## src/rtl/devolve_troco.sv

```systemverilog
// devolve_troco: change dispenser for the vending machine.
// Pays a change amount (in 0.25 units) to the coin hopper one coin at a time,
// always choosing the largest denomination that still fits, and uses a
// 4-phase req/ack handshake with a per-phase timeout.
// Optional build macro TROCO_ESTOQUE_EN adds per-denomination stock tracking
// and the abastecer refill input.
module devolve_troco #(
    parameter int TIMEOUT_CICLOS = 1400,
    parameter int LARGURA        = 5
) (
    input  logic               clock,
    input  logic               reset_n,
    input  logic               iniciar,
    input  logic [LARGURA-1:0] troco,
    input  logic               hopper_ack,
`ifdef TROCO_ESTOQUE_EN
    input  logic               abastecer,
`endif
    output logic               moeda_req,
    output logic [1:0]         moeda_sel,
    output logic [LARGURA-1:0] restante,
    output logic               ocupado,
    output logic               concluido,
    output logic               erro
);

    localparam int TIMER_W = (TIMEOUT_CICLOS > 2) ? $clog2(TIMEOUT_CICLOS) : 1;
    localparam logic [TIMER_W-1:0] TIMER_MAX = TIMER_W'(TIMEOUT_CICLOS - 1);

    typedef enum logic [2:0] {
        OCIOSO,
        CALCULA,
        PEDE,
        LIBERA,
        FIM,
        ERRO
    } estado_t;

    estado_t              estado_q;
    logic [TIMER_W-1:0]   timer_q;
    logic                 moeda_req_q;
    logic [1:0]           moeda_sel_q;
    logic [LARGURA-1:0]   restante_q;
    logic                 ocupado_q;
    logic                 concluido_q;
    logic                 erro_q;

    logic [2:0]           elegivel;     // {4-unit, 2-unit, 1-unit} coin available
    logic [1:0]           sel_d;
    logic [LARGURA-1:0]   restante_d;

    // Value in coin units of a denomination code.
    function automatic logic [LARGURA-1:0] coin_value(input logic [1:0] sel);
        logic [LARGURA-1:0] v;
        case (sel)
            2'b11:   v = LARGURA'(4);
            2'b10:   v = LARGURA'(2);
            2'b01:   v = LARGURA'(1);
            default: v = '0;
        endcase
        return v;
    endfunction

    // Greedy choice: largest eligible coin not exceeding the amount owed.
    // Returns 2'b00 when nothing fits, which keeps restante from underflowing.
    function automatic logic [1:0] pick_coin(input logic [LARGURA-1:0] r,
                                             input logic [2:0]         ok);
        logic [1:0] s;
        if (r >= LARGURA'(4) && ok[2])      s = 2'b11;
        else if (r >= LARGURA'(2) && ok[1]) s = 2'b10;
        else if (r >= LARGURA'(1) && ok[0]) s = 2'b01;
        else                                s = 2'b00;
        return s;
    endfunction

    assign sel_d      = pick_coin(restante_q, elegivel);
    assign restante_d = restante_q - coin_value(moeda_sel_q);

`ifdef TROCO_ESTOQUE_EN
    logic [2:0][3:0] estoque_q;
    logic [1:0]      estoque_idx;

    assign estoque_idx = moeda_sel_q - 2'd1;
    assign elegivel    = {|estoque_q[2], |estoque_q[1], |estoque_q[0]};

    // Stock bookkeeping: refill wins over the decrement of an accepted coin.
    always_ff @(posedge clock or negedge reset_n) begin
        if (!reset_n) begin
            estoque_q <= {3{4'd15}};
        end else if (abastecer) begin
            estoque_q <= {3{4'd15}};
        end else if (estado_q == PEDE && hopper_ack && estoque_q[estoque_idx] != 4'd0) begin
            estoque_q[estoque_idx] <= estoque_q[estoque_idx] - 4'd1;
        end
    end
`else
    assign elegivel = 3'b111;
`endif

    // Payout state machine; every output is a register updated here.
    always_ff @(posedge clock or negedge reset_n) begin
        if (!reset_n) begin
            estado_q    <= OCIOSO;
            timer_q     <= '0;
            moeda_req_q <= 1'b0;
            moeda_sel_q <= 2'b00;
            restante_q  <= '0;
            ocupado_q   <= 1'b0;
            concluido_q <= 1'b0;
            erro_q      <= 1'b0;
        end else begin
            concluido_q <= 1'b0;
            case (estado_q)
                OCIOSO: begin
                    timer_q <= '0;
                    if (iniciar) begin
                        restante_q <= troco;
                        erro_q     <= 1'b0;
                        ocupado_q  <= 1'b1;
                        estado_q   <= CALCULA;
                    end
                end
                CALCULA: begin
                    timer_q <= '0;
                    if (restante_q == '0) begin
                        concluido_q <= 1'b1;
                        estado_q    <= FIM;
                    end else if (sel_d == 2'b00) begin
                        // Only reachable with stock tracking: owed but no coin fits.
                        moeda_sel_q <= 2'b00;
                        ocupado_q   <= 1'b0;
                        erro_q      <= 1'b1;
                        estado_q    <= ERRO;
                    end else begin
                        moeda_sel_q <= sel_d;
                        moeda_req_q <= 1'b1;
                        estado_q    <= PEDE;
                    end
                end
                PEDE: begin
                    // An ack already high on entry is accepted; no edge detection.
                    if (hopper_ack) begin
                        restante_q  <= restante_d;
                        moeda_req_q <= 1'b0;
                        timer_q     <= '0;
                        estado_q    <= LIBERA;
                    end else if (timer_q == TIMER_MAX) begin
                        moeda_req_q <= 1'b0;
                        moeda_sel_q <= 2'b00;
                        ocupado_q   <= 1'b0;
                        erro_q      <= 1'b1;
                        timer_q     <= '0;
                        estado_q    <= ERRO;
                    end else begin
                        timer_q <= timer_q + 1'b1;
                    end
                end
                LIBERA: begin
                    // moeda_sel is held here until the hopper drops ack.
                    if (!hopper_ack) begin
                        timer_q  <= '0;
                        estado_q <= CALCULA;
                    end else if (timer_q == TIMER_MAX) begin
                        moeda_sel_q <= 2'b00;
                        ocupado_q   <= 1'b0;
                        erro_q      <= 1'b1;
                        timer_q     <= '0;
                        estado_q    <= ERRO;
                    end else begin
                        timer_q <= timer_q + 1'b1;
                    end
                end
                FIM: begin
                    timer_q     <= '0;
                    ocupado_q   <= 1'b0;
                    moeda_sel_q <= 2'b00;
                    estado_q    <= OCIOSO;
                end
                ERRO: begin
                    // restante stays frozen at the amount still owed.
                    timer_q <= '0;
                    if (iniciar) begin
                        erro_q     <= 1'b0;
                        restante_q <= troco;
                        ocupado_q  <= 1'b1;
                        estado_q   <= CALCULA;
                    end
                end
                default: begin
                    timer_q  <= '0;
                    estado_q <= OCIOSO;
                end
            endcase
        end
    end

    assign moeda_req = moeda_req_q;
    assign moeda_sel = moeda_sel_q;
    assign restante  = restante_q;
    assign ocupado   = ocupado_q;
    assign concluido = concluido_q;
    assign erro      = erro_q;

endmodule
```

## config.mk

```make
export PLATFORM = ihp-sg13g2
export DESIGN_NAME = devolve_troco
export DESIGN_NICKNAME = d
export VERILOG_FILES = /design/src/rtl/devolve_troco.sv
export SDC_FILE = /design/constraint.sdc
export NUM_CORES = 1
export LEC_CHECK = 0
export BUFFER_PORTS_ARGS = -buffer_cell sg13g2_buf_1
export CAP_MARGIN = 20
export CORE_ASPECT_RATIO = 1.2
export CORE_UTILIZATION = 30
export DETAILED_ROUTE_END_ITERATION = 8
export GPL_TIMING_DRIVEN = 0
export RECOVER_POWER = 50
export REMOVE_ABC_BUFFERS = 1
export SLEW_MARGIN = 20
export SYNTH_ARGS = -nofsm -noshare
export SYNTH_HDL_FRONTEND = slang
export SYNTH_SLANG_ARGS = --single-unit
```

## constraint.sdc

```tcl
create_clock -name clock -period 2.9 [get_ports clock]
set_input_delay 0.145 -clock clock [delete_from_list [all_inputs] [get_ports clock]]
set_output_delay 0.145 -clock clock [all_outputs]
set_load 0.01 [all_outputs]
```

==> flow_results.org, run 1 <==
** Run status
- The run finished with clean final reports.

** STA
- Final setup vio count :: 0
- Max-fanout violation count :: 0
- The worst path needs roughly 1.6 ns of the cycle, external delays included.
- Setup slack closes at about 1.3 ns.
- Maximum achievable frequency :: 0.627 GHz
- In this run the tightest slew margin relative to its limit is 0.900.
- Dividing the final minimum period by the clock period gives 0.550.
- Adding up every negative setup slack in the final design gives 0 ns.
- Actual slew at the worst max-slew pin :: 0.251 ns
- Number of pins exceeding their max-slew limit in the final report :: 0
- Setup repair after global routing left no endpoint under its margin.
- Worst clock skew :: between 0.005 and 0.006 ns
- Final hold viol count :: 0

** Clocking
- Clock tree buffer depth :: 2
- CTS buffer count :: 5
- The number of hold buffers added after CTS was 0.
- H-tree lvl count :: 2
- Clock transition at path regs :: roughly 0.050 ns
- Post-CTS sizing :: 0
- Clock latency at the later pin of the worst-skew pair :: about 0.19 ns
- Clock tree synthesis found a total of 25 sinks.
- Clock tree from TritonCTS :: done
- CTS Root Cell :: buf_4
- Setup bufs post-CTS :: 0

** Setup path
- Endpoint type of the worst setup path :: flip-flop
- Critical Path Source Type :: flip-flop
- Required time at the worst-slack endpoint :: about 3 ns
- Arrival time worst endpoint :: around 1.7 ns
- Highest net fanout along the worst path :: 8
- Worst Path Class, Setup :: reg2reg

** Cells and area
- 0 antenna diodes ended up in the layout.
- Number of nets at the end of the flow :: 207
- The layout has ~550 filler cells.
- From synthesis to final layout, the design area changed by 8.57%.
- Summing all multi-input logic gate instances after layout gives between 1000 and 1500 µm².
- Fraction of final layout cells sized beyond drive strength 1 :: 0.0452
- Summing all non-filler instances in the final layout gives an area of roughly 2800 µm².
- For this run, the number of standard cells in the final layout without fillers is slightly below 200.
- Area taken by flip-flops and latches :: 1220 µm²

** Global routing
- Via count of the first global-routing pass :: 1205
- Total routing resource utilization after global routing :: 0.0379
- Global routing finished with a remaining overflow of 0.
- Maximum number of pins on one net before global-route repair :: 9
- First-pass GRT wire length :: slightly below 7 mm
- The initial antenna violation count is 0.

** Pwr
- VDD IR max :: between 0.004 and 0.005 V
- Switching Share :: 0.306
- Power density of the placed cells :: 421 nW/µm²
- For this design the total switching power over the nets is 0.361 mW.
- Of the total power, combinational logic draws 0.327.
- Internal power summed over all cells :: 0.818 mW
- Of the total power, the clock network draws 0.122.
- Leakage power of the design :: roughly 350 nW
- Reg power frac :: 0.551

** Floorplanning
- In this run the standard cell core region covers between 8000 and 9000 µm².
- Die Outline Area :: 16400 µm²
- Total number of placement rows :: 26
- During tapcell insertion the tool placed 0 well taps.
- Ports placed on the boundary :: 20
- The die is between 100 and 150 µm wide.
- Height of the die :: 137 µm
- Starting density of the core :: 0.313

** Yosys
- For this run, the leading register cell type out of synthesis is dfrbpq_1.
- Ranking of synthesized cells by instance count :: dfrbpq_1 (25), nor2_1 (25), o21ai_1 (18), inv_1 (12)
- After technology mapping, the gate count stands at 167.
- Of the post-synthesis cell area, the dominant cell type holds 0.474.
- Post-synthesis average cell area :: about 15 µm²
- Counting distinct cell types in the post-synthesis netlist gives 28.
- Synthesis inferred 25 register bits.
- The synthesized netlist occupies a cell area of between 2000 and 3000 µm².
- For this run, the number of Yosys warnings is 1.
- By area the synthesized netlist is led by dfrbpq_1 (47%), nor2_1 (7.0%), o21ai_1 (6.3%).
- Of the synthesized area, sequential elements account for 0.474.
- Summed over all instances, the cell type with the most area after synthesis is dfrbpq_1.

** Route
- In this run, the number of DRC markers left after iteration 0 of detailed routing was 73.
- The count of nets left with antenna violations once routing finished came out at 0.
- Vias :: about 1200
- The first detailed-routing pass ran for 6 iterations.
- Routed signal wires occupy layers up through Metal4.
- Detailed routing placed a total of between 1.5 and 2 mm of wire on Metal3.
- After detailed routing, the number of vias per cell comes to roughly 6.1.
- Drt drc :: 0
- Wire length on Metal4 :: about 130 µm
- Average routed wire per standard cell :: 21.3 µm
- For this block, the routed nets add up to 4.25 mm of wire.
- Metal2 wire length :: ~2.2 mm

** Hold path
- The min-delay analysis places its worst path in the category in2reg.

** Placed design
- Port buffering added 19 buffers.
- In this run, placement finished with an instance count of ~190.
- Before CTS, the worst setup slack after placement is approximately 1.3 ns.
- Dpl hpwl :: between 3 and 4 mm
- Summing all placed instances gives a cell area of between 2000 and 3000 µm².
- Final weighted congestion of routability-driven global placement :: 0.507

** Flow run
- Max-cap viol count :: 0
==> final timing paths <==
check,end,startpoint,cells past startpoint,slack [ns]
worst max-delay path,restante[4],estado_q[2],8,1.30
worst min-delay path,restante[1],troco[1],3,0.19
worst max register to register,restante[4],estado_q[2],8,1.30
worst min register to register,moeda_req,moeda_req,2,0.30
max in group asynchronous,timer_q[2],reset_n,4,2.08
min in group asynchronous,timer_q[9],reset_n,2,0.27
==> state kept, by name, summed over array words and instances, names as in the netlist <==
name and cells:
timer_q 11, restante 5, estado_q 3, moeda_sel 2, concluido 1, erro 1, moeda_req 1, ocupado 1
==> layout by cell type, fill, tap and decap left out, drive strengths merged <==
master / Yosys / layout
a221oi: 4 / 4
nand2: 12 / 12
nand2b: 11 / 11
xnor2: 5 / 5
nor2b: 6 / 6
buf: 5 / 34
nor3: 2 / 2
inv: 12 / 15
nand4: 4 / 4
or3: 2 / 2
nor2: 25 / 25
nand3: 8 / 8
nand3b: 1 / 1
mux2: 2 / 2
nor4: 2 / 2
a22oi: 4 / 4
xor2: 5 / 5
o21ai: 18 / 18
or2: 2 / 2
dfrbpq: 25 / 25
a21oi: 9 / 9
a21o: 3 / 3
==> layout make-up <==
cell class                 instances  share of cell area
multi-input combinational        125               0.433
clock inverter                     3             0.00583
timing repair buffer              29              0.0751
inverter                          12              0.0233
sequential                        25               0.437
clock buffer                       5              0.0259
==> critical path, cell delays in order (launching register included) <==
cell      delay (ns)
dfrbpq_1        0.18
buf_1           0.15
nor2b_2         0.15
nor2b_2         0.19
buf_1           0.19
a21o_2          0.17
buf_1           0.17
mux2_1          0.20
a221oi_1        0.07
==> cells by family (layout without fill, tap and decap cells) <==
| kind of cell | count (synthesis) | count (layout) | share of synthesized area |
|---|---|---|---|
| simple gates | 75 | 75 | 0.250 |
| compound gates | 38 | 38 | 0.150 |
| flops | 25 | 25 | 0.474 |
| buf+inv | 17 | 49 | 0.0555 |
| xor+xnor | 10 | 10 | 0.0562 |
| mux | 2 | 2 | 0.0141 |
==> power by group through the flow <==
stage	clock [mW]	sequential, mW	combinational (mW)
4_1_cts	0.146	0.652	0.388
3_3_place_gp	0	0.666	0.361
5_1_grt	0.161	0.663	0.434
3_5_place_dp	0	0.657	0.388
2_1_floorplan	0	0.663	0.259
6_report	0.143	0.650	0.386
==> through the flow <==
step / power, mW / hold WS, ns / util
2_1_floorplan: 0.922 / 0.242 / -
5_1_grt: 1.26 / 0.190 / 0.340
4_1_cts: 1.19 / 0.183 / 0.340
3_3_place_gp: 1.03 / 0.286 / 0.320
6_report: 1.18 / 0.190 / 0.340
3_5_place_dp: 1.04 / 0.288 / 0.329
==> layer usage <==
| layer | GRT usage | up-vias |
|---|---|---|
| Metal5 | 0 | - |
| Metal4 | 0 | 0 |
| Metal3 | 0.0604 | 14 |
| Metal2 | 0.0957 | 542 |
| Metal1 | - | 657 |
Power figures use the tool's default switching activity.
==> run 2: changes to the inputs <==
==> constraint.sdc (replaced) <==
create_clock -name clock -period 1.3 [get_ports clock]
set_input_delay 0.065 -clock clock [delete_from_list [all_inputs] [get_ports clock]]
set_output_delay 0.065 -clock clock [all_outputs]
set_load 0.01 [all_outputs]
==> flow_results.org, run 2 (same netlist as run 1, synthesis figures left out) <==
** Run status
- Outcome :: finished clean

** Clocking
- Hold bufs inserted after CTS :: 0 (unchanged)
- Clock latency at the later pin of the worst-skew pair :: 0.20 ns (about the same)
- CTS Root Cell :: buf_4
- The number of H-tree levels came to 2 (unchanged).
- TritonCTS Sinks :: 25 (unchanged)
- The CTS buffer count came to 5 (unchanged).
- TritonCTS built the clock tree.
- The clock input transition at the sequential cells of the worst setup and hold paths is 0.05 ns (about the same).
- Clock tree buffer depth :: 2 (unchanged)

** STA
- Final hold viol count :: 0 (unchanged)
- The number of failing setup endpoints in the final timing report came to 0 (unchanged).
- Fin Hold WS :: 0.110 ns (-0.0806 ns)
- Unrepaired setup endpoints after global routing :: no
- Final clock period utilization by the worst path :: 0.952 (+0.402)
- The number of max-fanout violations in the final report was 0 (unchanged).
- The post-layout minimum cycle time was 1.24 ns (-0.358 ns).
- The worst setup slack after layout is 0.0626 ns (-1.24 ns).
- Maximum achievable frequency :: 0.808 GHz (+29%)
- The transition time of the tightest slew-check pin is 0.258 ns (+0.00687 ns).
- The remaining max-slew budget at the tightest pin is 0.897 (-0.00274).
- The count of final max-slew check failures was 0 (unchanged).
- The post-route clock skew was 0.00645 ns (+0.00113 ns).

** Global routing
- The maximum number of pins on one net before global-route repair was 9 (unchanged).
- First-pass GRT wire length :: 7.00 mm (+0.94%)
- The global-route usage over all layers was 0.0382 (+0.000318).
- Initial antenna violation count :: 0 (unchanged)
- The number of global-route vias before repair was 1215 (+0.83%).
- Remaining global-route overflow :: 0 (unchanged)

** Cells and area
- The net count reported at finish came to 210 (+1.4%).
- timer_q holds more flip-flops than any other register.
- Antenna diode count :: 0 (unchanged)
- The fill cell instance count of the final layout was 545 (-0.73%).
- The number of flip-flops under the largest register name is 11 (unchanged).
- Final core utilization :: 0.346 (+0.00681)
- The library cells used most frequently in the layout, excluding fill and tap cells, are buf_1 (27), nor2_1 (24), dfrbpq_1 (24), o21ai_1 (18), inv_1 (15).
- Fraction of final layout cells sized beyond drive strength 1 :: 0.0792 (+0.0340)
- Most common cell after layout, fill and taps aside :: buf_1
- The final instance count without filler cells came to 202 (+1.5%).
- Layout overhead on the synthesized area :: 10.8%

** Pwr
- The worst IR drop on VDD came to 0.0106 V (+120%).
- The leakage power summed over all cells is 347 nW (-0.56%).
- Power density of the placed cells :: 946 nW/µm² (+120%)

** Floorplanning
- Starting density of the core :: 0.313 (unchanged)
- Ports placed on the boundary :: 20 (unchanged)
- Total number of placement rows :: 26 (unchanged)
- Core Region :: 8260 µm² (unchanged)
- The die outline area is 16400 µm² (unchanged).
- The well tap count was 0 (unchanged).
- The horizontal extent of the die was 120 µm (unchanged).
- The chip height came to 137 µm (unchanged).

** Placed design
- Placed cells :: 191 (unchanged)
- Final weighted congestion of routability-driven global placement :: 0.507 (unchanged)
- Dpl hpwl :: 3.30 mm (unchanged)
- The pre-CTS setup slack is -0.267 ns (-1.60 ns).
- Port buffer count :: 19 (unchanged)

** Setup path
- Required time at the worst-slack endpoint :: 1.36 ns (-1.60 ns)
- Among cell families on the critical path, the largest total delay comes from buffers and inverters.
- Traced cell by cell, the critical path runs through buf_2 -> nor2b_2 -> nor2b_2 -> buf_8 -> a21o_2 -> buf_4 -> mux2_1 -> a221oi_1.
- STA classifies the critical path startpoint as a flip-flop.
- Highest net fanout along the worst path :: 8 (unchanged)
- The worst path buffer plus inverter count came to 3 (unchanged).
- The critical path data arrival time came to 1.30 ns (-0.36 ns).
- The largest individual stage delay along the critical path comes from the cell dfrbpq_1.
- Maximum cell stage delay along the critical path :: 0.19 ns (about the same)
- The worst setup path is captured at a flip-flop.
- Cell repeated most along the worst path :: nor2b_2
- The worst setup path is of the reg2reg kind.

** Route
- Vias :: 1244 (+2.6%)
- Routed Metal3 length :: 1.92 mm (+2.5%)
- Number of nets with antenna violations after detailed routing :: 0 (unchanged)
- Final wirelength :: 4.38 mm (+3.1%)
- The first-pass iteration count of the detailed router is 4 (-2).
- Drt drc :: 0 (unchanged)
- The average routed wire per standard cell came to 21.7 µm (+1.6%).
- The post-detailed-route via-to-cell ratio came to 6.16 (+1.0%).
- Starting DRT DRC Count :: 69 (-5.5%)
- The Metal2 routed wirelength after detailed routing came to 2.41 mm (+7.4%).
- The length of routed Metal4 wiring is 49 µm (-62%).

** Flow run
- The number of max-cap violations is 0 (unchanged).

** Hold path
- The min-delay analysis places its worst path in the category in2reg.
[run 2: through the flow]
step / power (mW) / setup TNS (ns) / instance area, µm²
finish: 2.70 / 0 / 2860
global route: 2.87 / 0 / 2860
CTS: 2.67 / 0 / 2820
detailed placement: 2.33 / -0.701 / 2710
global placement: 2.29 / -0.962 / 2640
floorplan: 2.06 / 0 / 2500
[run 2: path summary, 6_finish.rpt]
check | from | endpoint | slack (ns) | cells past startpoint
worst max-delay path | estado_q[2] | restante[4] | 0.06 | 8
worst min-delay path | troco[1] | restante[1] | 0.11 | 3
worst max register to register | estado_q[2] | restante[4] | 0.06 | 8
worst min register to register | moeda_req | moeda_req | 0.30 | 2
max in group asynchronous | reset_n | timer_q[2] | 0.56 | 4
min in group asynchronous | reset_n | timer_q[9] | 0.19 | 2
[run 2: worst register-to-register path, stage delays in order, from the launching register on]
cell and delay [ns]:
dfrbpq_1 0.19, buf_2 0.12, nor2b_2 0.07, nor2b_2 0.14, buf_8 0.10, a21o_2 0.13, buf_4 0.12, mux2_1 0.16
a221oi_1 0.07
[run 2: per-layer routing]
metal	GRT usage	share of wire	vias to the layer above
Metal1	-	-	661
Metal2	0.0963	0.55	571
Metal3	0.0610	0.44	12
Metal4	0	0.011	0
Metal5	0	0	-
[run 2: what timing repair did]
item | CTS | global route
gates resized for setup | 3 | 7
pin swaps | 0 | 2
setup buffers | 2 | 1
setup endpoints to repair | 5 | 6
[run 2: final cells by class]
class	instances	area (µm²)	area share
multi-input cells	125	1220	0.426
clock inverters	3	16.3	0.00571
inverters	12	65.3	0.0228
repair buffers	32	261	0.0914
clock buffers	5	72.6	0.0254
flip-flops and latches	25	1230	0.429
[run 2: power breakdown]
| part | internal (mW) | switching [mW] |
|---|---|---|
| clock network | 0.149 | 0.171 |
| registers | 1.32 | 0.139 |
| logic | 0.410 | 0.520 |
| total | 1.87 | 0.830 |
